### src/rtl/lc3b_types.sv
// Shared LC-3b memory-system types: line geometry defaults and the L2 arbiter state set.
package lc3b_types;

    localparam int ADR_W_DEF = 12;   // line address, byte address [15:4]
    localparam int DAT_W_DEF = 128;  // one cache line of eight 16-bit words
    localparam int SEL_W_DEF = 16;
    localparam int CNT_W     = 16;

    typedef logic [DAT_W_DEF-1:0] lc3b_8words;

    typedef enum logic [1:0] {
        ARB_IDLE  = 2'd0,
        ARB_GNT_I = 2'd1,
        ARB_GNT_D = 2'd2
    } arb_state_e;

    typedef enum logic {
        MST_I = 1'b0,
        MST_D = 1'b1
    } master_e;

endpackage

### src/rtl/cache_arbiter.sv
// Round-robin arbiter sharing one Wishbone L2 slave between the I-cache and D-cache.
// Every transaction returns to IDLE before the next grant, so a grant costs one idle cycle.
module cache_arbiter
    import lc3b_types::*;
#(
    parameter int ADR_W = ADR_W_DEF,
    parameter int DAT_W = $bits(lc3b_8words),
    parameter int SEL_W = SEL_W_DEF
) (
    input  logic             clk,
    input  logic             rst_n,

    input  logic             i_cyc,
    input  logic             i_stb,
    input  logic             i_we,
    input  logic [ADR_W-1:0] i_adr,
    input  logic [DAT_W-1:0] i_dat_m,
    input  logic [SEL_W-1:0] i_sel,
    output logic [DAT_W-1:0] i_dat_s,
    output logic             i_ack,
    output logic             i_rty,

    input  logic             d_cyc,
    input  logic             d_stb,
    input  logic             d_we,
    input  logic [ADR_W-1:0] d_adr,
    input  logic [DAT_W-1:0] d_dat_m,
    input  logic [SEL_W-1:0] d_sel,
    output logic [DAT_W-1:0] d_dat_s,
    output logic             d_ack,
    output logic             d_rty,

    output logic             l2_cyc,
    output logic             l2_stb,
    output logic             l2_we,
    output logic [ADR_W-1:0] l2_adr,
    output logic [DAT_W-1:0] l2_dat_m,
    output logic [SEL_W-1:0] l2_sel,
    input  logic [DAT_W-1:0] l2_dat_s,
    input  logic             l2_ack,
    input  logic             l2_rty,

    output logic [CNT_W-1:0] i_grant_cnt,
    output logic [CNT_W-1:0] d_grant_cnt,
    output logic [CNT_W-1:0] wait_cnt
);

    arb_state_e state, state_next;
    master_e    last_served;
    logic       req_i, req_d;
    logic       unused_l2_rty;

    assign req_i = i_cyc & i_stb;
    assign req_d = d_cyc & d_stb;

    // The L2 retry response carries no meaning here; the grant simply waits for l2_ack.
    assign unused_l2_rty = l2_rty;

    // NOTE: sequential state uses non-blocking assignments so every flop samples pre-edge values.
    always_ff @(posedge clk or negedge rst_n) begin
        if (!rst_n) begin
            state <= ARB_IDLE;
        end else begin
            state <= state_next;
        end
    end

    // NOTE: each combinational output gets a default first so no path can infer a latch.
    always_comb begin
        state_next = state;
        unique case (state)
            ARB_IDLE: begin
                if (req_i && req_d) begin
                    state_next = (last_served == MST_D) ? ARB_GNT_I : ARB_GNT_D;
                end else if (req_i) begin
                    state_next = ARB_GNT_I;
                end else if (req_d) begin
                    state_next = ARB_GNT_D;
                end
            end
            ARB_GNT_I: if (l2_ack || !i_cyc) state_next = ARB_IDLE;
            ARB_GNT_D: if (l2_ack || !d_cyc) state_next = ARB_IDLE;
            default:   state_next = ARB_IDLE;
        endcase
    end

    // State is forced to IDLE asynchronously, so reset alone silences the bus and the acks.
    always_comb begin
        l2_cyc   = 1'b0;
        l2_stb   = 1'b0;
        l2_we    = 1'b0;
        l2_adr   = '0;
        l2_dat_m = '0;
        l2_sel   = '0;
        i_dat_s  = '0;
        d_dat_s  = '0;
        i_ack    = 1'b0;
        d_ack    = 1'b0;
        unique case (state)
            ARB_GNT_I: begin
                l2_cyc   = i_cyc;
                l2_stb   = i_stb;
                l2_we    = i_we;
                l2_adr   = i_adr;
                l2_dat_m = i_dat_m;
                l2_sel   = i_sel;
                i_dat_s  = l2_dat_s;
                i_ack    = l2_ack;
            end
            ARB_GNT_D: begin
                l2_cyc   = d_cyc;
                l2_stb   = d_stb;
                l2_we    = d_we;
                l2_adr   = d_adr;
                l2_dat_m = d_dat_m;
                l2_sel   = d_sel;
                d_dat_s  = l2_dat_s;
                d_ack    = l2_ack;
            end
            default: ;
        endcase
        i_rty = req_i & ~i_ack;
        d_rty = req_d & ~d_ack;
    end

    // A completion wins over a same-cycle abort: only l2_ack decides whether it counts.
    always_ff @(posedge clk or negedge rst_n) begin
        if (!rst_n) begin
            last_served <= MST_D;
            i_grant_cnt <= '0;
            d_grant_cnt <= '0;
            wait_cnt    <= '0;
        end else begin
            if (state == ARB_GNT_I && l2_ack) begin
                last_served <= MST_I;
                i_grant_cnt <= i_grant_cnt + 16'd1;
            end
            if (state == ARB_GNT_D && l2_ack) begin
                last_served <= MST_D;
                d_grant_cnt <= d_grant_cnt + 16'd1;
            end
            if ((req_i && state != ARB_GNT_I) || (req_d && state != ARB_GNT_D)) begin
                wait_cnt <= wait_cnt + 16'd1;
            end
        end
    end

endmodule

### config.mk
export PLATFORM = asap7
export DESIGN_NAME = cache_arbiter
export DESIGN_NICKNAME = d
export VERILOG_FILES = /design/src/rtl/lc3b_types.sv /design/src/rtl/cache_arbiter.sv
export SDC_FILE = /design/constraint.sdc
export NUM_CORES = 1
export LEC_CHECK = 0
export BUFFER_PORTS_ARGS = -buffer_cell BUFx2_ASAP7_75t_R
export CAP_MARGIN = 40
export CORE_AREA = 1 1 30 30.2
export CORNER = BC
export CTS_CLUSTER_SIZE = 24
export DETAILED_ROUTE_END_ITERATION = 10
export DIE_AREA = 0 0 31 31.2
export GPL_TIMING_DRIVEN = 0
export HOLD_SLACK_MARGIN = 12.0
export PLACE_DENSITY_LB_ADDON = 0.25
export SLEW_MARGIN = 10
export SYNTH_ARGS = -nofsm -noshare
export SYNTH_HDL_FRONTEND = slang
export SYNTH_SLANG_ARGS = --single-unit
### constraint.sdc
# times in ps, capacitances in fF
create_clock -name clk -period 270 [get_ports clk]
set_clock_uncertainty 10 [all_clocks]
set_input_delay 27 -clock clk [delete_from_list [all_inputs] [get_ports clk]]
set_output_delay 27 -clock clk [all_outputs]
set_load 1 [all_outputs]
# Yosys cells after proc, flatten, opt, wreduce, memory -nomap -nowiden
# Index checks and enable logic that the tools add are counted.
[word_totals] wordCells=53 out_inout_bits=467 in_bits=450 regBits=51
[op_classes] eq_ne=7 reduce_logical=13 muxes=19 addsub=3 n_bitwise=6
[ops] op="2-to-1 mux 128 bit" count=2
[ops] op="case mux 128 bit (2 select lines)" count=1
[ops] op="adder 16 x 1 -> 16 bit, second input constant" count=3
[ops] op="case mux 16 bit (2 select lines)" count=1
[ops] op="case mux 12 bit (2 select lines)" count=1
[ops] op="2-to-1 mux 2 bit" count=6
[ops] op="inequality test 2 bit, second input constant" count=3
[ops] op="case mux 1 bit (2 select lines)" count=3
[ops] op="case mux 2 bit (3 select lines)" count=1
[ops] op="logical AND 1 bit" count=5
[ops] op="AND 1 bit" count=4
[ops] op="2-to-1 mux 1 bit" count=4
[ops] op="inequality test 4 bit, second input constant" count=1
[ops] op="logical OR 1 bit" count=3
[ops] op="AND reduction 3 bit" count=1
[ops] op="equality test 2 x 1 -> 1 bit, second input constant" count=1
[ops] op="equality test 2 bit, second input constant" count=1
[ops] op="logical NOT 1 bit" count=2
[ops] op="logical NOT 2 bit" count=1
[ops] op="inequality test 2 x 1 -> 1 bit, second input constant" count=1
[ops] op="inverter 1 bit" count=2
[ops] op="nonzero test 2 bit" count=1

# Depth between registers and ports, before layout
# Gate-level depths: netlist of the first run.
[logic_depth] depth_word=5 ltp_mapped=7 depth_no_buf=5

# Worst setup path after synthesis of the first run
# Ideal clock, no wire load.
[synth_timing] kind="reg-to-reg" startpoint="reg d_grant_cnt[3]" endpoint="reg d_grant_cnt[15]" setup_time_ps=15.2 path_stages_with_launch=7 slack_ps=54.5 n_path_buf=1 required_ps=244.8 arrival_time_ps=190.3 synth_period_minus_slack_ps=215.5 cell_sequence="DFFASRHQNx1 OR2x2 OR5x1 BUFx3 OR5x1 OR3x1 XNOR2x1"
[synth_via] elab_chain_len=1
[synth_lines] element="start: declaration" line="cache_arbiter.sv:44" source="output logic [CNT_W-1:0] d_grant_cnt,"
[synth_lines] element="start signal: assignment" line="cache_arbiter.sv:140" source="d_grant_cnt <= d_grant_cnt + 16'd1;"
[synth_lines] element="adder 16 x 1 -> 16 bit" line="cache_arbiter.sv:140"
# Every way passes these cells.
# A chain may end at the register's enable or synchronous reset.

# Worst setup path after layout of the first run
[layout_timing] startpoint="reg state[1]" endpoint="out l2_dat_m[104]"
[layout_via] elab_chain_len=2 word_cells_on_any_way=3 cone_classes="eq/ne (2); mux (1)"
[layout_lines] element="start: declaration" line="cache_arbiter.sv:48" source="arb_state_e state, state_next;"
[layout_lines] element="start signal: assignment" line="cache_arbiter.sv:64" source="state <= state_next;"
[layout_lines] element="equality test 2 bit / equality test 2 x 1 -> 1 bit (equally long branches)" line="cache_arbiter.sv:99" source="unique case (state)"
[layout_lines] element="case mux 128 bit (2 select lines) (*)" line="cache_arbiter.sv:99"
[layout_lines] element="end: declaration" line="cache_arbiter.sv:37" source="output logic [DAT_W-1:0] l2_dat_m,"
# Mark *: on every way between the ends. The rest lies on a longest branch, timed or not.

==> reports/qor.yml, run 1 <==
outcome:
  status: "completed"
layout:
  regArea_um2: 19.3
  final_cell_mix: "BUFx2 (962), AND3x1 (258), AO22x1 (143)"
  drive_above_1_share_pct: 64.5
  antenna_cells: 0
  multiInputGateArea_um2: 58.6
  final_common_cell: "BUFx2"
  nFillCells: 3910
  nets: 2196
  syn_to_final_growth_pct: 97.2
  final_cell_area_um2: 172
timing:
  hold_viol_final: 0
  rsz0062_at_grt: "yes"
  period_share_pct: 99.7
  period_minus_slack_ps: 269
  slew_viol_final: 0
  timing.slew.headroom_pct: 75.4
  max_freq_mhz: 3720
  setup_viol: 0
  setup_ws_ps: 0.896
  tns_ps: 0
  tightest_slew_ps: 78.9
die:
  die-area_um2: 967
  rows: 107
  fp.dieH_um: 31.2
  fp.coreArea_um2: 836
  start_util_pct: 10.4
  die_x_um: 31
  pin_count: 917
synth:
  ys_seq_area_share_pct: 22.2
  synth_top_area_share_pct: 25.9
  synth.area.top_cells: "AND3x1 (26%), AO22x1 (24%), DFFASRHQNx1 (22%)"
  yosys_most_used_dff: "DFFASRHQNx1"
  async_flop_share_pct: 100
  yosysWarnings: 1
  synthCells: 742
  synthDistinctLibCells: 26
  synth_top_area_cell: "AND3x1"
  syn_avg_cell_area_um2: 0.117
  ys_ff_latch: 51
  syn_area_um2: 87.0
power_and_ir_drop:
  total_power_w: 0.00195
  p_int_w: 0.00118
  p_seq_share_pct: 23.6
  peakVddDrop_mv: 3.52
  cellPowerDensity_nw_per_um2: 11400
  swShare_pct: 39.8
  pwr-share-comb_pct: 65.0
  p_clk_share_pct: 11.4
  p_leak_nw: 105
  p_switching_w: 0.000776
place:
  port_buffers: 915
  place_area_um2: 164
  pre_cts_ws_ps: 14.5
  gp_congestion: 0.648
  hpwl_mm: 8.14
critical_path:
  endpoint_kind: "output pin"
  arrival_ps: 232
  crit_required_ps: 233
  crit_fanout: 8
  start_kind: "register"
  r2r_cells: 8
  path_class: "reg2out"
grt:
  top_usage_layer: "M2"
  grtUsagem3_pct: 15.4
  grt_pass1_wl_mm: 11.1
  overflow: 0
  grtUsageTotal_pct: 10.3
  grtUsagem4_pct: 7.99
  use_m2_pct: 21.1
  grt_pass1_vias: 12600
  grt_max_degree: 52
routing:
  final_antenna_net_count: 0
  drc: 0
  wire_per_inst_um: 4.44
  vias: 13900
  drtIter0Drc: 139
  drt-total-wl_mm: 8.94
  vias_per_cell: 6.89
  dr.pass1.iters: 4
clocking:
  clk_pin_slew_ps: 15
  clock_latency_ps: 39
  cts.path.max_buffers: 2
  tritoncts: "done"
  htreeDepth: 2
  clock_sinks: 51
  cts-buffers-inserted: 5
  cts-root-buf: "BUFx8"
job:
  maxCapViolCount: 0
worst_hold_path:
  hp-class: "in2reg"
  min_path_cells: 4
[cell families after synthesis]
logic type	Yosys count	share of synthesized area, %
AOI/OAI and AO/OA	177	26.4
DFF	51	22.2
other	1	0.0503
buffers and inverters	148	10.9
and+or+nand+nor	326	33.2
xor gates and xnor gates	39	7.27
[worst max-delay path, stage by stage, from the launching register on]
cell and delay [ps]:
DFFASRHQNx1 43, BUFx6f 18, BUFx6f 15, AND2x4 17, BUFx12f 16, BUFx12f 14, BUFx6f 14, BUFx6f 13
AO22x2 19, BUFx3 14
[stage by stage]
| step | utilization, % | cells | hold WS, ps |
|---|---|---|---|
| 6_report | 20.5 | 2014 | 17.2 |
| 5_1_grt | 20.5 | 2014 | 19.0 |
| 4_1_cts | 19.8 | 1983 | 16.9 |
| 3_5_place_dp | 19.6 | 1975 | 32.4 |
| 3_3_place_gp | 19.6 | 1975 | 31.5 |
| 2_1_floorplan | - | 792 | -8.79 |
[cell usage after synthesis (6+ instances only)]
cell type    instances
AND2x2              16
AND3x1             258
AO22x1             160
BUFx2               92
DFFASRHQNx1         51
INVx1               50
OAI21x1              9
OR2x2                6
OR3x1               19
OR4x1               16
XNOR2x2             34
[final cells by class]
class                           count  area share [%]
Multi-Input combinational cell    542            34.1
Timing Repair Buffer              947            41.3
Inverter                           52            1.40
Tap cell                          268            4.55
Sequential cell                    51            11.3
Tie cell                           51            1.30
Clock buffer                        7           0.748
Buffer                             96            5.34
[layer usage]
| metal | vias up | share of wire (%) | routed length [um] |
|---|---|---|---|
| M1 | 4689 | - | - |
| M2 | 7143 | 36 | 3180 |
| M3 | 1573 | 34 | 3070 |
| M4 | 465 | 17 | 1500 |
| M5 | 6 | 13 | 1180 |
| M6 | 6 | 0 | 0 |
| M7 | - | 0.067 | 6 |
[sequential cells by signal (all words and copies together), names as in the netlist]
| register | count |
|---|---|
| d_grant_cnt | 16 |
| i_grant_cnt | 16 |
| last_served | 1 |
| state | 2 |
| wait_cnt | 16 |
[repair_timing]
action                                 CTS  global route
pin swaps                                0             5
cloned                                   0             9
endpoints found under the hold margin    1            29
hold buffers                             1             4
setup endpoints to repair              129           129
resized for setup                       34            99
setup buffers                            0            17
[worst paths after layout]
| path | from | end | slack [ps] |
|---|---|---|---|
| min in group asynchronous | rst_n | d_grant_cnt[0] | 22 |
| worst min register to register | last_served | last_served | 32 |
| max in group asynchronous | rst_n | last_served | 167 |
| worst min-delay path | d_stb | state[0] | 17 |
| worst max-delay path | state[1] | l2_dat_m[104] | 0.9 |
| worst max register to register | state[1] | i_grant_cnt[12] | 32 |
[power groups by stage]
stage / clock, W / combinational [W] / sequential [W]
final: 0.000222 / 0.00127 / 0.000461
after global routing: 0.000236 / 0.00133 / 0.000469
after CTS: 0.000230 / 0.00121 / 0.000462
after detailed placement: 0 / 0.00120 / 0.000468
after global placement: 0 / 0.00120 / 0.000466
after floorplan: 0 / 0.000582 / 0.000453
Note: power is estimated with default switching activity, not from simulation.
==> run 2: changes to the inputs <==
--- a/config.mk
+++ b/config.mk
@@ -15,6 +15,7 @@
 export GPL_TIMING_DRIVEN = 0
 export HOLD_SLACK_MARGIN = 12.0
 export PLACE_DENSITY_LB_ADDON = 0.25
+export SETUP_SLACK_MARGIN = 40.0
 export SLEW_MARGIN = 10
 export SYNTH_ARGS = -nofsm -noshare
 export SYNTH_HDL_FRONTEND = slang
==> constraint.sdc (replaced) <==
# times in ps, capacitances in fF
create_clock -name clk -period 270 [get_ports clk]
set_clock_uncertainty 10 [all_clocks]
set_input_delay 54 -clock clk [delete_from_list [all_inputs] [get_ports clk]]
set_output_delay 54 -clock clk [all_outputs]
set_load 1 [all_outputs]
==> run 2 against run 1 <==
Sequential power about the same; via count increased by 0.59%; first-iteration DRC count is 13% higher; register-to-register slack is essentially flat; worst hold slack improved by 4.2 ps; sequential cell count unchanged; critical endpoint is now l2_sel[8]; largest power group unchanged; the run now ends with negative setup slack unresolved; total power increased by 5.4%.
==> reports/qor.yml, run 2 (synthesized netlist as in run 1, its figures left out) <==
grt:
  grt_pass1_wl_mm: 11.3
  grtUsageTotal_pct: 10.5
  grt_pass1_vias: 12800
  grt_max_degree: 52
  overflow: 0
routing:
  drc: 0
  final_antenna_net_count: 0
  drtIter0Drc: 157
  dr.pass1.iters: 4
  vias_per_cell: 6.94
  wl_m4_mm: 1.53
  wire_per_inst_um: 4.48
  wl_m3_mm: 3.13
  wl_m2_mm: 3.17
  drt-total-wl_mm: 9.01
  vias: 14000
power_and_ir_drop:
  p_switching_w: 0.000799
  peakVddDrop_mv: 3.53
  p_int_w: 0.00126
  p_seq_share_pct: 22.4
  pwr-share-comb_pct: 66.8
  p_leak_nw: 117
  total_power_w: 0.00206
  swShare_pct: 38.8
  cellPowerDensity_nw_per_um2: 11500
  p_clk_share_pct: 10.8
die:
  fp.coreArea_um2: 836
  pin_count: 917
  die-area_um2: 967
  rows: 107
  fp.dieH_um: 31.2
  start_util_pct: 10.4
  die_x_um: 31
critical_path:
  arrival_ps: 215
  worst_path_max_delay_cell: "DFFASRHQNx1"
  max_stage_delay_ps: 43
  start_kind: "register"
  path_class: "reg2out"
  crit_chain: "BUFx6f -> INVx8 -> AND2x4 -> BUFx3 -> AO22x1 -> BUFx2"
  endpoint_kind: "output pin"
  crit_required_ps: 206
  crit_fanout: 10
  crit_buf_inv: 4
  cp_top_family: "buffers and inverters"
layout:
  drive_above_1_share_pct: 67.6
  final_cell_mix: "BUFx2 (860), AND3x1 (256), AO22x1 (91)"
  nFillCells: 3870
  final_cell_area_um2: 178
  top_regs: "d_grant_cnt x16, i_grant_cnt x16, wait_cnt x16"
  syn_to_final_growth_pct: 105
  regArea_um2: 19.3
  final_common_cell: "BUFx2"
  multiInputGateArea_um2: 59.6
  antenna_cells: 0
  nets: 2194
clocking:
  tritoncts: "done"
  cts-buffers-inserted: 5
  clock_sinks: 51
  clk_pin_slew_ps: 15
  cts-root-buf: "BUFx8"
  cts.path.max_buffers: 2
  clock_latency_ps: 39
  htreeDepth: 2
place:
  hpwl_mm: 8.14
  port_buffers: 915
  place_area_um2: 164
  gp_congestion: 0.648
  pre_cts_ws_ps: -12.5
job:
  maxCapViolCount: 0
timing:
  tns_ps: -344
  max_freq_mhz: 3590
  period_share_pct: 103
  rsz0062_at_grt: "yes"
  timing.slew.headroom_pct: 65.1
  slew_viol_final: 0
  hold_viol_final: 0
  setup_ws_ps: -8.50
  period_minus_slack_ps: 278
  setup_viol: 118
  tightest_slew_ps: 112
outcome:
  status: "finished with violations"
  violations: "negative setup slack"
worst_hold_path:
  hp-class: "in2async"
-- run 2: cell count changes in the layout (fill, tap and decap cells not counted), moves of 4 or more --
cell	before	now
BUFx2	962	860
AO22x1	143	91
AO22x2	17	69
BUFx6f	17	62
BUFx3	50	89
BUFx12f	8	18
BUFx4f	5	9
-- run 2: area by class of cell --
| type | count | area share [%] |
|---|---|---|
| multi-input combinational | 542 | 33.4 |
| timing repair buffer | 945 | 41.2 |
| tie | 51 | 1.25 |
| clock buffer | 7 | 0.719 |
| buffer | 96 | 6.85 |
| sequential | 51 | 10.8 |
| tap | 268 | 4.38 |
| inverter | 52 | 1.37 |
-- run 2: through the flow --
| stage | hold slack [ps] | util [%] | std cells |
|---|---|---|---|
| finish | 21.4 | 21.3 | 2012 |
| global route | 20.9 | 21.3 | 2012 |
| CTS | 32.7 | 20.9 | 2004 |
| detailed placement | 32.4 | 19.6 | 1975 |
| global placement | 31.5 | 19.6 | 1975 |
| floorplan | 18.2 | - | 792 |
-- run 2: metal layers --
metal | up-vias | share of wire, % | track usage [%]
M3 | 1590 | 35 | 15.8
M1 | 4685 | - | -
M7 | - | 0.033 | 0
M2 | 7214 | 35 | 21.2
M4 | 465 | 17 | 8.32
M5 | 6 | 13 | 7.80
M6 | 4 | 0 | 0
-- run 2: worst paths after layout --
kind / to / startpoint / slack, ps / cells after the start
max: l2_sel[8] / state[0] / -8 / 6
min: d_grant_cnt[9] / rst_n / 21 / 1
max reg2reg: d_grant_cnt[15] / state[0] / 33 / 8
min reg2reg: last_served / last_served / 32 / 1
max in group asynchronous: last_served / rst_n / 157 / 2
min in group clk: last_served / last_served / 32 / 1
-- run 2: power by group through the flow --
stage	combinational, W	sequential [W]	clock [W]
after detailed placement	0.00120	0.000468	0
after floorplan	0.000582	0.000453	0
after global placement	0.00120	0.000466	0
final	0.00137	0.000461	0.000222
after CTS	0.00134	0.000462	0.000230
after global routing	0.00144	0.000469	0.000236
-- run 2: repair_timing --
item | CTS | global route
endpoints found under the setup margin | 428 | 431
setup buffers | 9 | 2
cloned | 13 | 5
hold buffers | 0 | 0
gates resized for setup | 313 | 89
pin swaps | 23 | 11
